**src/rtl/fir_l2_output_serializer.sv**
```systemverilog
// Output stage of the 2-parallel FIR: rounds/saturates each sample pair to audio width,
// buffers pairs and streams them out one sample per handshake, earlier sample first.
//
// state     | meaning
// PH_FIRST  | head pair's sample 1 is presented on data_out
// PH_SECOND | head pair's sample 2 is presented; accepting it pops the pair
module fir_l2_output_serializer #(
   parameter int IN_WIDTH  = 64,
   parameter int OUT_WIDTH = 16,
   parameter int SHIFT     = 23,
   parameter int DEPTH     = 4,
   parameter int CNT_WIDTH = 16
) (
   input  logic                        clk,
   input  logic                        reset_n,
   input  logic                        in_valid,
   output logic                        in_ready,
   input  logic signed [IN_WIDTH-1:0]  data_in_1,
   input  logic signed [IN_WIDTH-1:0]  data_in_2,
   output logic                        out_valid,
   input  logic                        out_ready,
   output logic signed [OUT_WIDTH-1:0] data_out,
   output logic [CNT_WIDTH-1:0]        sat_count,
   input  logic                        sat_clear
);

   localparam int ADDR_W = $clog2(DEPTH);
   localparam logic [ADDR_W:0] DEPTH_C = (ADDR_W+1)'(DEPTH);
   localparam logic signed [IN_WIDTH:0] RND  = {{IN_WIDTH{1'b0}}, 1'b1} << (SHIFT-1);
   localparam logic signed [IN_WIDTH:0] MAXV = {{(IN_WIDTH-OUT_WIDTH+2){1'b0}}, {(OUT_WIDTH-1){1'b1}}};
   localparam logic signed [IN_WIDTH:0] MINV = {{(IN_WIDTH-OUT_WIDTH+2){1'b1}}, {(OUT_WIDTH-1){1'b0}}};

   typedef enum logic {
      PH_FIRST  = 1'b0,
      PH_SECOND = 1'b1
   } phase_t;

   phase_t                  phase_q, phase_d;
   logic [ADDR_W-1:0]       wr_ptr, rd_ptr;
   logic [ADDR_W:0]         occ;
   logic                    ready_en;
   logic [2*OUT_WIDTH-1:0]  buf_mem [DEPTH];
   logic [2*OUT_WIDTH-1:0]  head;
   logic                    push, pop;
   logic signed [OUT_WIDTH-1:0] s1, s2;
   logic                    sat1, sat2;
   logic [1:0]              sat_inc;
   logic [CNT_WIDTH-1:0]    sat_base, sat_next;
   logic [CNT_WIDTH:0]      sat_sum;

   // Returns {saturated, sample}; the extra bit on t keeps the rounding add from overflowing.
   function automatic logic [OUT_WIDTH:0] conv(input logic signed [IN_WIDTH-1:0] x);
      logic signed [IN_WIDTH:0] t;
      logic signed [IN_WIDTH:0] y;
      t = $signed({x[IN_WIDTH-1], x}) + RND;
      y = t >>> SHIFT;
      if (y > MAXV)
         conv = {1'b1, 1'b0, {(OUT_WIDTH-1){1'b1}}};
      else if (y < MINV)
         conv = {1'b1, 1'b1, {(OUT_WIDTH-1){1'b0}}};
      else
         conv = {1'b0, y[OUT_WIDTH-1:0]};
   endfunction

   always_comb begin
      {sat1, s1} = conv(data_in_1);
      {sat2, s2} = conv(data_in_2);
   end

   // ready_en holds in_ready low during reset and for no longer than that
   assign in_ready  = ready_en && (occ < DEPTH_C);
   assign out_valid = (occ != '0);
   assign push      = in_valid && in_ready;
   assign head      = buf_mem[rd_ptr];

   always_comb begin
      phase_d  = phase_q;
      pop      = 1'b0;
      data_out = '0;
      if (out_valid)
         data_out = (phase_q == PH_FIRST) ? head[OUT_WIDTH-1:0] : head[2*OUT_WIDTH-1:OUT_WIDTH];
      if (out_valid && out_ready) begin
         case (phase_q)
            PH_FIRST:  phase_d = PH_SECOND;
            PH_SECOND: begin
               phase_d = PH_FIRST;
               pop     = 1'b1;
            end
         endcase
      end
   end

   always_comb begin
      sat_inc  = push ? ({1'b0, sat1} + {1'b0, sat2}) : 2'b00;
      sat_base = sat_clear ? '0 : sat_count;
      sat_sum  = {1'b0, sat_base} + {{(CNT_WIDTH-1){1'b0}}, sat_inc};
      sat_next = sat_sum[CNT_WIDTH] ? '1 : sat_sum[CNT_WIDTH-1:0];
   end

   always_ff @(posedge clk or negedge reset_n) begin
      if (!reset_n) begin
         phase_q   <= PH_FIRST;
         wr_ptr    <= '0;
         rd_ptr    <= '0;
         occ       <= '0;
         ready_en  <= 1'b0;
         sat_count <= '0;
      end else begin
         ready_en  <= 1'b1;
         phase_q   <= phase_d;
         sat_count <= sat_next;
         if (push)
            wr_ptr <= wr_ptr + ADDR_W'(1);
         if (pop)
            rd_ptr <= rd_ptr + ADDR_W'(1);
         occ <= occ + {{ADDR_W{1'b0}}, push} - {{ADDR_W{1'b0}}, pop};
      end
   end

   // Storage needs no reset: occupancy gates every read.
   always_ff @(posedge clk) begin
      if (push)
         buf_mem[wr_ptr] <= {s2, s1};
   end

endmodule

```
**config.mk**
```make
export PLATFORM = ihp-sg13g2
export DESIGN_NAME = fir_l2_output_serializer
export DESIGN_NICKNAME = d
export VERILOG_FILES = /design/src/rtl/fir_l2_output_serializer.sv
export SDC_FILE = /design/constraint.sdc
export NUM_CORES = 1
export LEC_CHECK = 0
export BUFFER_PORTS_ARGS = -buffer_cell sg13g2_buf_2
export CELL_PAD_IN_SITES_DETAIL_PLACEMENT = 0
export CELL_PAD_IN_SITES_GLOBAL_PLACEMENT = 1
export CORE_MARGIN = 20
export CORE_UTILIZATION = 30
export CTS_CLUSTER_SIZE = 7
export DETAILED_ROUTE_END_ITERATION = 7
export PLACE_DENSITY = 0.61
export SLEW_MARGIN = 40
export SYNTH_ARGS = -nofsm -noshare
export SYNTH_HDL_FRONTEND = slang
export SYNTH_SLANG_ARGS = --single-unit
```
**constraint.sdc**
```tcl
create_clock -name clk -period 2 [get_ports clk]
set_clock_uncertainty 0.05 [all_clocks]
set_input_delay 0.4 -clock clk [delete_from_list [all_inputs] [get_ports clk]]
set_output_delay 0.4 -clock clk [all_outputs]
set_load 0.1 [all_outputs]
```
**ihp-sg13g2_excerpts/config.mk**
```make
# Some lines of ihp-sg13g2/config.mk
# A value set with ?= is a default, which the design's own settings replace.
export DONT_USE_CELLS += \
sg13g2_lgcp_1 \
sg13g2_sighold \
sg13g2_slgcp_1 \
sg13g2_dfrbp_2
export IO_PLACER_V ?= Metal2
export IO_PLACER_H ?= Metal3
export MIN_ROUTING_LAYER    ?= Metal2
export MAX_ROUTING_LAYER    ?= Metal5
```
**ihp-sg13g2_excerpts/tech.lef**
```lef
# Some lines of ihp-sg13g2/lef/sg13g2_tech.lef
LAYER Metal2
  TYPE ROUTING ;
  DIRECTION VERTICAL ;
  PITCH 0.48 ;
  WIDTH 0.20 ;
END Metal2
LAYER Metal3
  TYPE ROUTING ;
  DIRECTION HORIZONTAL ;
  PITCH 0.42 ;
  WIDTH 0.20 ;
END Metal3
LAYER Metal4
  TYPE ROUTING ;
  DIRECTION VERTICAL ;
  PITCH 0.48 ;
  WIDTH 0.20 ;
END Metal4
LAYER Metal5
  TYPE ROUTING ;
  DIRECTION HORIZONTAL ;
  PITCH 0.42 ;
  WIDTH 0.20 ;
END Metal5
# Some lines of ihp-sg13g2/lef/sg13g2_stdcell.lef
SITE CoreSite
  CLASS CORE ;
  SIZE 0.48 BY 3.78 ;
END CoreSite
```
**ihp-sg13g2_excerpts/setRC.tcl**
```tcl
# Some lines of ihp-sg13g2/setRC.tcl
# Resistance in kohm and capacitance in pF, per um of wire. Final timing uses extracted values instead.
set_layer_rc -layer Metal2 -resistance 2.53519E-03 -capacitance 1.69121E-04
set_layer_rc -layer Metal3 -resistance 1.54329E-03 -capacitance 1.82832E-04
set_layer_rc -layer Metal4 -resistance 6.31424E-04 -capacitance 1.66454E-04
set_layer_rc -layer Metal5 -resistance 6.84051E-04 -capacitance 8.57431E-05
set_wire_rc -signal -resistance 2.07259E-03 -capacitance 1.73072E-04
set_wire_rc -clock -resistance 2.48603E-03 -capacitance 1.44812E-04
```
**ihp-sg13g2_excerpts/cells.lib**
```liberty
/* Excerpt of the cell library that the flow read, with its values unchanged. Cells: for some kinds
   of gate, the type with the most instances after synthesis (run 1). Some cells of the worst setup
   path after layout (run 1) are included. Delay tables are given for some arcs of that path, cut to
   the rows and columns near its slews and loads. Of an arc's conditions, only those that set its
   delay on the path are kept. The other tables are samples, cut to their first index points.
   Everything else is left out. */
/* ihp-sg13g2/lib/sg13g2_stdcell_typ_1p20V_25C.lib */
library (sg13g2_stdcell_typ_1p20V_25C) {
  delay_model : table_lookup;
  capacitive_load_unit (1,pf);
  leakage_power_unit : "1pW";
  time_unit : "1ns";
  voltage_unit : "1V";
  nom_temperature : 25;
  nom_voltage : 1.2;
  operating_conditions (sg13g2_stdcell_typ_1p20V_25C) {
    process : 1;
    temperature : 25;
    voltage : 1.2;
  }
  lu_table_template (TIMING_DELAY_7x7ds1) {
    variable_1 : input_net_transition;
    variable_2 : total_output_net_capacitance;
  }
  power_lut_template (passive_POWER_7x1ds1) {
    variable_1 : input_transition_time;
  }
  cell (sg13g2_a21oi_1) {
    area : 9.072;
    cell_leakage_power : 114.477;
    pin (Y) {
      direction : "output";
      function : "!((A1*A2)+B1)";
    }
    pin (A1) {
      direction : "input";
      capacitance : 0.00301392;
    }
    pin (A2) {
      direction : "input";
      capacitance : 0.00304949;
    }
    pin (B1) {
      direction : "input";
      capacitance : 0.00287829;
    }
  }
  cell (sg13g2_a21oi_2) {
    area : 14.5152;
    pin (Y) {
      direction : "output";
      function : "!((A1*A2)+B1)";
      timing () {
        related_pin : "A1";
        timing_sense : negative_unate;
        timing_type : combinational;
        cell_fall (TIMING_DELAY_7x7ds1) {
          index_1 ("0.0186, 0.0966");
          index_2 ("0.001, 0.0468");
          values ( \
            "0.0360945, 0.133629", \
            "0.0637239, 0.17566" \
          );
        }
      }
    }
    pin (A1) {
      direction : "input";
      capacitance : 0.00581304;
    }
    pin (A2) {
      direction : "input";
      capacitance : 0.00608028;
    }
    pin (B1) {
      direction : "input";
      capacitance : 0.00564011;
    }
  }
  cell (sg13g2_buf_4) {
    area : 14.5152;
    pin (X) {
      direction : "output";
      function : "A";
      timing () {
        related_pin : "A";
        timing_sense : positive_unate;
        timing_type : combinational;
        cell_rise (TIMING_DELAY_7x7ds1) {
          index_1 ("0.0186, 0.0966");
          index_2 ("0.001, 0.0936");
          values ( \
            "0.0708627, 0.146472", \
            "0.112562, 0.189354" \
          );
        }
      }
    }
    pin (A) {
      direction : "input";
      capacitance : 0.00370215;
    }
  }
  cell (sg13g2_dfrbpq_1) {
    area : 48.9888;
    cell_leakage_power : 510.516;
    pin (Q) {
      direction : "output";
      function : "IQ";
      timing () {
        related_pin : "CLK";
        timing_sense : non_unate;
        timing_type : rising_edge;
        cell_rise (TIMING_DELAY_7x7ds1) {
          index_1 ("0.0186, 0.0966");
          index_2 ("0.001, 0.0234, 0.039");
          values ( \
            "0.156312, 0.221556, 0.264872", \
            "0.193883, 0.259702, 0.303134" \
          );
        }
      }
    }
    pin (CLK) {
      direction : "input";
      capacitance : 0.00276968;
      internal_power () {
        rise_power (passive_POWER_7x1ds1) {
          index_1 ("0.0186, 0.0966");
          values ( \
            "0.0110468, 0.0106605" \
          );
        }
      }
    }
    pin (D) {
      direction : "input";
      capacitance : 0.00141962;
    }
    pin (RESET_B) {
      direction : "input";
      capacitance : 0.00508666;
    }
    ff (IQ,IQN) {
      clear : "RESET_B'";
      clocked_on : "CLK";
      next_state : "D";
    }
  }
  cell (sg13g2_mux4_1) {
    area : 38.1024;
    pin (X) {
      direction : "output";
      function : "(A0*(!S0*!S1))+(A1*(S0*!S1))+(A2*(!S0*S1))+(A3*(S0*S1))";
      timing () {
        related_pin : "S0";
        timing_sense : negative_unate;
        timing_type : combinational;
        when : "(A2 * !A3 * S1)";
        cell_fall (TIMING_DELAY_7x7ds1) {
          index_1 ("0.0966, 0.174, 0.3294");
          index_2 ("0.001, 0.0234");
          values ( \
            "0.234428, 0.315231", \
            "0.259685, 0.3404", \
            "0.296848, 0.377372" \
          );
        }
      }
    }
    pin (A0) {
      direction : "input";
      capacitance : 0.0027824;
    }
    pin (A1) {
      direction : "input";
      capacitance : 0.00275974;
    }
    pin (A2) {
      direction : "input";
      capacitance : 0.00278105;
    }
    pin (A3) {
      direction : "input";
      capacitance : 0.00284281;
    }
    pin (S0) {
      direction : "input";
      capacitance : 0.00824878;
    }
    pin (S1) {
      direction : "input";
      capacitance : 0.00501805;
    }
  }
  cell (sg13g2_nand2_1) {
    area : 7.2576;
    pin (Y) {
      direction : "output";
      function : "!(A*B)";
      timing () {
        related_pin : "B";
        timing_sense : negative_unate;
        timing_type : combinational;
        cell_rise (TIMING_DELAY_7x7ds1) {
          index_1 ("0.0186, 0.0966, 0.174");
          index_2 ("0.001, 0.0234");
          values ( \
            "0.0264791, 0.090237", \
            "0.0522366, 0.133473", \
            "0.0659379, 0.1681" \
          );
        }
      }
    }
    pin (A) {
      direction : "input";
      capacitance : 0.00288593;
    }
    pin (B) {
      direction : "input";
      capacitance : 0.00297812;
    }
  }
  cell (sg13g2_nor2_1) {
    area : 7.2576;
    cell_leakage_power : 82.9235;
    pin (Y) {
      direction : "output";
      function : "!(A+B)";
    }
    pin (A) {
      direction : "input";
      capacitance : 0.00304068;
    }
    pin (B) {
      direction : "input";
      capacitance : 0.00291906;
    }
  }
}
```
=== Cells and area after synthesis (run 1), for the excerpt's cell types ===
{| class="wikitable"
|+ Cells by type
! library cell !! count !! area (um2)
|-
| dfrbpq_1 || 153 || 7495.3
|-
| a21oi_1 || 152 || 1378.9
|-
| nor2_1 || 127 || 921.7
|-
| nand2_1 || 87 || 631.4
|-
| mux4_1 || 32 || 1219.3
|-
| buf_4 || 5 || 72.6
|-
| a21oi_2 || 2 || 29.0
|-
| other types (33) || 380 || 4000.6
|-
| total || 938 || 15748.9
|}

=== Worst setup path after layout (run 1), arc by arc ===
Loads are pin plus wire capacitance. Wire resistance can move a delay away from a plain table lookup.

* Kind: register to output
* Clock arrival at the launching flip-flop: 0.3666 ns

{| class="wikitable"
|+ Arc by arc
! library cell !! timing arc !! edge in and out !! wire delay to the input (ns) !! input transition (ns) !! load capacitance (pF) !! cell delay (ns)
|-
| dfrbpq_1 || CLK to Q || rise to rise || 0.0000 || 0.0254 || 0.0173 || 0.2071
|-
| buf_4 || A to X || rise to rise || 0.0002 || 0.0783 || 0.0852 || 0.1715
|-
| buf_2 || A to X || rise to rise || 0.0014 || 0.1000 || 0.0466 || 0.1651
|-
| mux4_1 || S0 to X || rise to fall || 0.0007 || 0.1024 || 0.0086 || 0.2638
|-
| nand2_1 || B to Y || fall to rise || 0.0001 || 0.0542 || 0.0063 || 0.0552
|-
| a21oi_2 || A1 to Y || rise to fall || 0.0001 || 0.0479 || 0.0184 || 0.0854
|-
| buf_16 || A to X || fall to fall || 0.0002 || 0.0730 || 0.1046 || 0.1067
|}

* Arrival: 1.4260 ns
* Required time: 1.5500 ns
* Slack: 0.1240 ns

==> impl_metrics.ini, run 1 <==
[critical_path]
cp.required_ps = 1550
reg2reg_from = sat_count[3]
path_cells = buf_4 > buf_2 > mux4_1 > nand2_1 > a21oi_2 > buf_16
critPathMaxFanout = 7
crit_arrival_ps = 1430
critical_path_buf_inv_count = 3
r2r_slack_ps = 230
critPathCapture = data_out[8]
reg2reg_depth = 11
start_kind = register
end_kind = primary output
cpMaxStageDelayCell = mux4_1
crit_cells = 6
crit_start = phase_q
cp_top_family = buffers and inverters
r2r_end = sat_count[1]
cp_slowest_stage_delay_ps = 260
path_class = register to primary output

[route]
dr_wl_metal3_mm = 16.4
firstDrtPassIters = 4
highest_layer = Metal4
dr_wl_metal4_um = 126
drt-metal2-wl_mm = 18.0
wl_per_cell_um = 24.4
wl_mm = 34.5
drc = 0
drt_iter0_drc = 255
num_vias = 7811
ant_nets = 0
vias_per_cell = 5.52

[status]
failed_checks = max-fanout violations
status = finished, violations left

[cells_and_area]
diodes = 0
fillCellCount = 3141
final_nets = 1543
area_growth_pct = 35.8
drive_gt1_frac = 0.189

[clock_network]
cts_tree = built
clock_sinks = 153
cts_inserted_buffers = 49
insertion_delay_ps = 370
clk_pin_slew_ps = 30
htreeDepth = 5
cts-root-buf = buf_8
clock_path_buffers = 3

[pwr]
swShare = 0.283
pwr-share-comb = 0.362
switchingPower_mw = 4.37
vdd_drop_max_mv = 11.0
pwr-share-seq = 0.415
p_per_area_mw_per_mm2 = 722
clkPwrFrac = 0.223
power_mw = 15.4
power.leakage_nw = 1990
p_int_mw = 11.1

[global_routing]
grt_max_degree = 17
grt_pass1_vias = 8516
grt_pass1_wl_mm = 54.4
grtUsageTotal = 0.0637
antenna_found_initial = 0
grt_overflow = 0

[timing]
fmax_ghz = 0.533
maxSlewViolCount = 0
rsz0062_at_grt = false
fin_crit_sh = 0.938
relSlewSlack = 0.867
setup_viol = 0
finalHoldViolations = 0
tightest_slew_ps = 334
fin_ws_ps = 124
drv_fanout = 1
fin_crit_ps = 1880
whs_ps = 169

[synth]
yosysMostFrequentCell = dfrbpq_1
ys_warn_count = 1
synth_common_cells = dfrbpq_1 (153), a21oi_1 (152), nor2_1 (127), nand2_1 (87), buf_1 (56)
avgSynthCellArea_sq_um = 16.8
ys_ff_latch = 153
syn_area_sq_mm = 0.0157
synth_area_leaders = dfrbpq_1 (48%), a21oi_1 (8.8%), mux4_1 (7.7%)
synth_cells = 938
yosysTopAreaCellShare = 0.476
synth_simple_gate_area_frac = 0.220
synth_compound_area_frac = 0.126
synth_xor_area_frac = 0.0359
synthMuxAreaShare = 0.0965
seq_area_frac_synth = 0.476
yosys_most_used_dff = dfrbpq_1
synth_comb_area_leader = simple AND/OR/NAND/NOR gates
synth_area_leader_cell = dfrbpq_1
ys_types = 40

[floorplanning]
core.rowCount = 59
io_pins = 167
dieArea_sq_mm = 0.0724
die_h_um = 269
start_util = 0.308
core-area_sq_mm = 0.0511
taps = 0
dieWidth_um = 269

[min_path]
min_path_type = input port to register
min_path_cells = 3

[place]
gp_congestion = 0.546
place_ws_ps = -252
port-buffer-count = 122
post-dp-hpwl_mm = 27.8

[flow_run]
drv_cap = 0
## routing by layer
layer	vias up	GRT usage
Metal4	0	0
Metal3	48	0.112
Metal5	-	0
Metal1	4284	-
Metal2	3479	0.147
## cell usage in the layout (no fill, tap or decap), types with 5 or more instances in the layout
cell	count
buf_8	42
nand3_1	31
nand2_1	87
mux4_1	32
buf_1	187
nand2b_1	31
nand4_1	30
inv_1	23
buf_16	31
xor2_1	11
and4_1	7
buf_4	5
mux2_2	6
o21ai_1	47
mux2_1	10
xnor2_1	28
nor4_1	18
nor2_1	127
a21oi_1	125
dfrbpq_1	153
buf_2	144
nor2b_1	13
a21oi_2	29
tiehi	129
and2_1	12
nor3_1	22
and3_1	5
## worst reg2reg max path: cells and delay by family, from the launching register on
kind,cells,stage delay [ps]
flops,1,210
simple gates,6,930
compound gates,3,250
buf+inv,2,200
## worst min-delay path by stage
stage	startpoint	to	slack, ps
after detailed placement	buf_mem[1][4]	buf_mem[1][4]	230
final	out_ready	phase_q	170
after global placement	buf_mem[1][4]	buf_mem[1][4]	220
after floorplan	buf_mem[2][31]	buf_mem[2][31]	210
after global routing	out_ready	phase_q	140
after CTS	out_ready	phase_q	140
## area by class of cell
cell class | count | area, sq um | area share
clock inverters | 7 | 38.1 | 0.00178
inverters | 16 | 87.1 | 0.00407
tie cells | 129 | 936 | 0.0438
clock buffers | 49 | 1500 | 0.0703
repair buffers | 360 | 3630 | 0.170
multi-input cells | 701 | 7700 | 0.360
flip-flops and latches | 153 | 7500 | 0.350
## flip-flops by register name (all words and copies together) (netlist names)
name	flops
phase_q	1
ready_en	1
wr_ptr	2
sat_count	16
occ	3
buf_mem	128
rd_ptr	2
## cell families after synthesis
family,count (synthesis)
mux,48
other cells,1
flops,153
xor+xnor,39
compound gates,213
buf+inv,83
simple gates,401
## power groups by stage
stage | sequential (mW) | clock (mW) | combinational [mW]
2_1_floorplan | 6.23 | 0 | 3.52
3_3_place_gp | 6.45 | 0 | 5.58
3_5_place_dp | 6.46 | 0 | 5.60
4_1_cts | 6.43 | 3.49 | 5.64
5_1_grt | 6.53 | 3.63 | 5.97
6_report | 6.41 | 3.44 | 5.59
## what timing repair did
item                                    in CTS  in global routing
hold buffers                                 0                  0
setup buffers                                0                  2
resized for setup                            0                  4
endpoints found under the setup margin       0                 25
## through the flow
step	util	std cells	area [sq um]	TNS (ps)
floorplan	-	1066	16800	-1480
global placement	0.388	1357	19800	-11640
detailed placement	0.388	1357	19800	-13430
CTS	0.418	1413	21400	0
global route	0.419	1415	21400	0
finish	0.419	1415	21400	0
No activity file was read; power rests on OpenSTA's default activity.
==> inputs of run 2 (changes only) <==
clock period = 1.6 ns   (was 2 ns; I/O delays follow)
==> run 2 against run 1 <==
Against the previous run:
- the flow finishes with violations (max-fanout violations, negative setup slack)
- combinational power rose by 39%
- global-route usage grew 0.14 points
- sequential share of layout area is 3.1 points lower
- critical endpoint is now buf_mem[1][5]
- highest routed layer unchanged
==> impl_metrics.ini, run 2 (synthesis results as in run 1) <==
[cells_and_area]
largest_reg_flops = 128
drive_gt1_frac = 0.261
fillCellCount = 3068
post-route-util = 0.460
final_nets = 1638
seq_area_sq_mm = 0.00750
multi_input_area_sq_mm = 0.00809
final_cell_mix = buf_1 (234), dfrbpq_1 (149), buf_2 (141)
largestRegisters = buf_mem: 128 flops, sat_count: 16 flops, occ: 3 flops
diodes = 0
regMostFlops = buf_mem
final_common_cell = buf_1
area_growth_pct = 49.1
final_cell_area_sq_mm = 0.0235

[global_routing]
grt_pass1_vias = 8717
grt_pass1_wl_mm = 55.8
grtUsageTotal = 0.0652
antenna_found_initial = 0
grt_overflow = 0
grt_max_degree = 17

[clock_network]
htreeDepth = 5
cts_tree = built
cts-root-buf = buf_8
clock_sinks = 153
insertion_delay_ps = 370
clk_pin_slew_ps = 30
cts_inserted_buffers = 49
clock_path_buffers = 3

[min_path]
min_path_cells = 3
min_path_type = input port to register

[timing]
tightest_slew_ps = 255
drv_fanout = 1
fin_crit_sh = 1.09
setup_tns_ps = -6100
fin_crit_ps = 1740
setup_viol = 90
fin_ws_ps = -140
maxSlewViolCount = 0
relSlewSlack = 0.898
fmax_ghz = 0.575
finalHoldViolations = 0
rsz0062_at_grt = true

[status]
failed_checks = max-fanout violations, negative setup slack
status = finished, violations left

[critical_path]
end_kind = register
crit_arrival_ps = 1940
cp_slowest_stage_delay_ps = 150
crit_cells = 16
cpMaxStageDelayCell = o21ai_1
cp.required_ps = 1800
reg2reg_depth = 11
path_cells = buf_16 > nand4_1 > buf_2 > nor4_2 > buf_2 > buf_1 > nand2_2 > o21ai_1 > buf_1 > a21o_1 > nor2_2 > a21oi_2 > buf_8 > buf_8 > a21oi_2 > o21ai_1
critPathMaxFanout = 8
critical_path_buf_inv_count = 7
cp_top_family = buffers and inverters
path_class = input port to register
start_kind = input port

[pwr]
clkPwrFrac = 0.216
p_per_area_mw_per_mm2 = 858
p_int_mw = 14.5
pwr-share-comb = 0.386
vdd_drop_max_mv = 14.3
pwr-share-seq = 0.398
power.leakage_nw = 1900
swShare = 0.282
switchingPower_mw = 5.68

[place]
port-buffer-count = 122
place_area_sq_mm = 0.0204
post-dp-hpwl_mm = 28.3
gp_congestion = 0.528

[floorplanning]
core-area_sq_mm = 0.0511
dieArea_sq_mm = 0.0724
die_h_um = 269
taps = 0
core.rowCount = 59
io_pins = 167
start_util = 0.308
dieWidth_um = 269

[route]
wl_per_cell_um = 23.9
vias_per_cell = 5.37
ant_nets = 0
firstDrtPassIters = 4
drc = 0
num_vias = 8120
drt_iter0_drc = 250
wl_mm = 36.1

[flow_run]
drv_cap = 0
## run 2: changes by cell type in the layout (fill, tap and decap cells not counted), sizes merged
cell	change
buf	+96
## run 2: what timing repair did
action	CTS	global route
setup buffers	39	21
hold buffers	0	0
pin swaps	50	42
endpoints found under the setup margin	93	93
gates resized for setup	80	58
## run 2: final timing paths
check                           slack, ps            from              to
worst max-delay path                 -140   data_in_1[33]   buf_mem[1][5]
worst min-delay path                  120       out_ready         phase_q
worst max register to register        -60    sat_count[3]   sat_count[14]
worst min register to register        230  buf_mem[1][29]  buf_mem[1][29]
max in group asynchronous            1050         reset_n       wr_ptr[1]
min in group asynchronous             160         reset_n    sat_count[0]
## run 2: final cells by class
cell class,instances,share of cell area
clock buffers,50,0.0644
clock inverters,7,0.00162
inverters,16,0.00371
multi-input cells,701,0.344
flip-flops and latches,153,0.320
tie cells,129,0.0399
repair buffers,455,0.226
## run 2: worst min-delay path, stage by stage
cell	delay, ps
buf_2	60
nand2_1	50
xnor2_1	60
## run 2: metal layers
layer | track usage | vias up | routed length, um
Metal3 | 0.112 | 54 | 16500
Metal5 | 0 | - | 0
Metal2 | 0.153 | 3586 | 19300
Metal4 | 0 | 0 | 312
Metal1 | - | 4480 | -
## run 2: power by group through the flow
stage	sequential [mW]	clock, mW	combinational, mW
after floorplan	7.79	0	4.40
after global placement	8.04	0	7.13
after detailed placement	8.05	0	7.17
after CTS	8.03	4.39	7.68
after global routing	8.15	4.59	8.25
final	8.02	4.34	7.78
## run 2: through the flow
| stage | power [mW] | cells | hold slack, ps | setup WS (ps) |
|---|---|---|---|---|
| detailed placement | 15.2 | 1402 | 227 | -558 |
| global placement | 15.2 | 1402 | 222 | -516 |
| CTS | 20.1 | 1496 | 77.8 | -117 |
| global route | 21.0 | 1511 | 109 | -239 |
| floorplan | 12.2 | 1066 | 212 | -494 |
| finish | 20.1 | 1511 | 117 | -140 |
==> inputs of run 3 (changes only) <==
PLACE_DENSITY = default   (was 0.61)
PLACE_DENSITY_LB_ADDON = 0.15   (was default)
==> run 3 against run 2 <==
Against the previous run:
- the run still ends with max-fanout violations, negative setup slack unresolved
- first-iteration DRC count is 6.0% lower
- critical path depth fell by 3
- non-clock buffer count is 19 lower
- combinational power up 1%
- cell area down 0.29%
- clock power about the same
- utilization is 0.13 points lower
- critical endpoint is now sat_count[5]
- sequential share of layout area up 0.099 points
- global-route usage increased by 0.15 points
- total power up 0.25%
- register-to-register slack got worse by 90 ps
==> impl_metrics.ini, run 3 (synthesis results as in run 1) <==
[place]
port-buffer-count = 122
dp.cells = 1412
place_area_sq_mm = 0.0208
post-dp-hpwl_mm = 28.8
gp_congestion = 0.519

[min_path]
min_path_type = input port to register

[route]
drt_iter0_drc = 235
wl_mm = 36.5
firstDrtPassIters = 6
wl_per_cell_um = 24.5
dr_wl_metal3_mm = 16.2
ant_nets = 0
num_vias = 7989
dr_wl_metal4_um = 211
drc = 0
vias_per_cell = 5.36
drt-metal2-wl_mm = 20.1

[timing]
finalHoldViolations = 0
whs_ps = 95.7
fin_ws_ps = -158
fin_crit_ps = 1760
setup_viol = 90
relSlewSlack = 0.886
rsz0062_at_grt = true
fin_crit_sh = 1.10
drv_fanout = 1
maxSlewViolCount = 0
fmax_ghz = 0.569
tightest_slew_ps = 287
setup_tns_ps = -7270

[clock_network]
clock_sinks = 153
clk_pin_slew_ps = 20
cts_tree = built
cts_inserted_buffers = 49
cts-root-buf = buf_8
htreeDepth = 5
insertion_delay_ps = 370
clock_path_buffers = 3

[global_routing]
grt_max_degree = 17
grtUsagemetal4 = 0
use_metal3 = 0.112
grt_pass1_vias = 8629
antenna_found_initial = 0
grt_use_metal2 = 0.159
grtUsageTotal = 0.0666
grt_overflow = 0
top_usage_layer = Metal2
grt_pass1_wl_mm = 56.7

[flow_run]
drv_cap = 0

[critical_path]
path_class = input port to register
crit_path_frequent_cell = buf_2
start_kind = input port
path_cells = buf_2 > nand4_1 > buf_2 > nor4_2 > buf_8 > nand3_1 > mux2_2 > a21oi_2 > nand3_1 > a21o_2 > buf_2 > mux2_2 > nand2b_1
crit_arrival_ps = 1960
end_kind = register
cp_slowest_stage_delay_ps = 220
critPathMaxFanout = 7
cpMaxStageDelayCell = a21o_2
cp.required_ps = 1800

[cells_and_area]
largestRegisters = buf_mem: 128 flops, sat_count: 16 flops, occ: 3 flops
drive_gt1_frac = 0.266
final_common_cell = buf_1
diodes = 0
final_cell_mix = buf_1 (214), dfrbpq_1 (148), buf_2 (137)
final_nets = 1619
regMostFlops = buf_mem
largest_reg_flops = 128
final_cell_count_no_fill = 1491
final_cell_area_sq_mm = 0.0234
area_growth_pct = 48.7

[pwr]
vdd_drop_max_mv = 15.1
p_per_area_mw_per_mm2 = 862
power.leakage_nw = 1900
power_mw = 20.2

[status]
failed_checks = max-fanout violations, negative setup slack
status = finished, violations left

[floorplanning]
core.rowCount = 59
die_h_um = 269
dieArea_sq_mm = 0.0724
core-area_sq_mm = 0.0511
dieWidth_um = 269
taps = 0
io_pins = 167
start_util = 0.308
run 3: through the flow:
| stage | utilization | setup WS, ps |
|---|---|---|
| final | 0.459 | -158 |
| after global routing | 0.459 | -275 |
| after CTS | 0.452 | -150 |
| after detailed placement | 0.407 | -584 |
| after global placement | 0.407 | -533 |
| after floorplan | - | -494 |
run 3: cell type report:
type	instances	area, sq um
Fill cell	3104	27600
Multi-Input combinational cell	701	8090
Sequential cell	153	7500
Timing Repair Buffer	436	5250
Clock buffer	49	1500
Tie cell	129	936
Inverter	16	88.9
Clock inverter	7	38.1
run 3: final timing paths:
| check | start | endpoint | slack (ps) | cells after the start |
|---|---|---|---|---|
| setup / recovery | data_in_1[32] | sat_count[5] | -160 | 13 |
| min in group asynchronous | reset_n | wr_ptr[0] | 150 | 1 |
| hold / removal | out_ready | phase_q | 100 | 3 |
| setup reg to reg | sat_count[2] | sat_count[13] | -150 | 11 |
| hold reg to reg | buf_mem[1][1] | buf_mem[1][1] | 230 | 2 |
| max in group asynchronous | reset_n | sat_count[12] | 1070 | 2 |
run 3: report_power, final:
part           switching [mW]  internal, mW  total [mW]
clock                    1.34          2.98        4.32
combinational            3.77          4.09        7.86
sequential              0.609          7.40        8.00
total                    5.72          14.5        20.2
run 3: routing by layer:
metal	up-vias	part of all wire
Metal2	3511	0.55
Metal4	0	0.0058
Metal3	34	0.44
Metal5	-	0
Metal1	4444	-
run 3: timing repair:
| item | in CTS | in global routing |
|---|---|---|
| endpoints found under the setup margin | 93 | 93 |
| hold buffers | 0 | 0 |
| pin swaps | 48 | 28 |
| setup buffers | 19 | 7 |
| gates resized for setup | 77 | 43 |
run 3: critical path, delay by kind of cell:
kind            cells  cell delay, ps
simple gates        5             580
buf+inv             4             410
mux                 2             330
compound gates      2             290
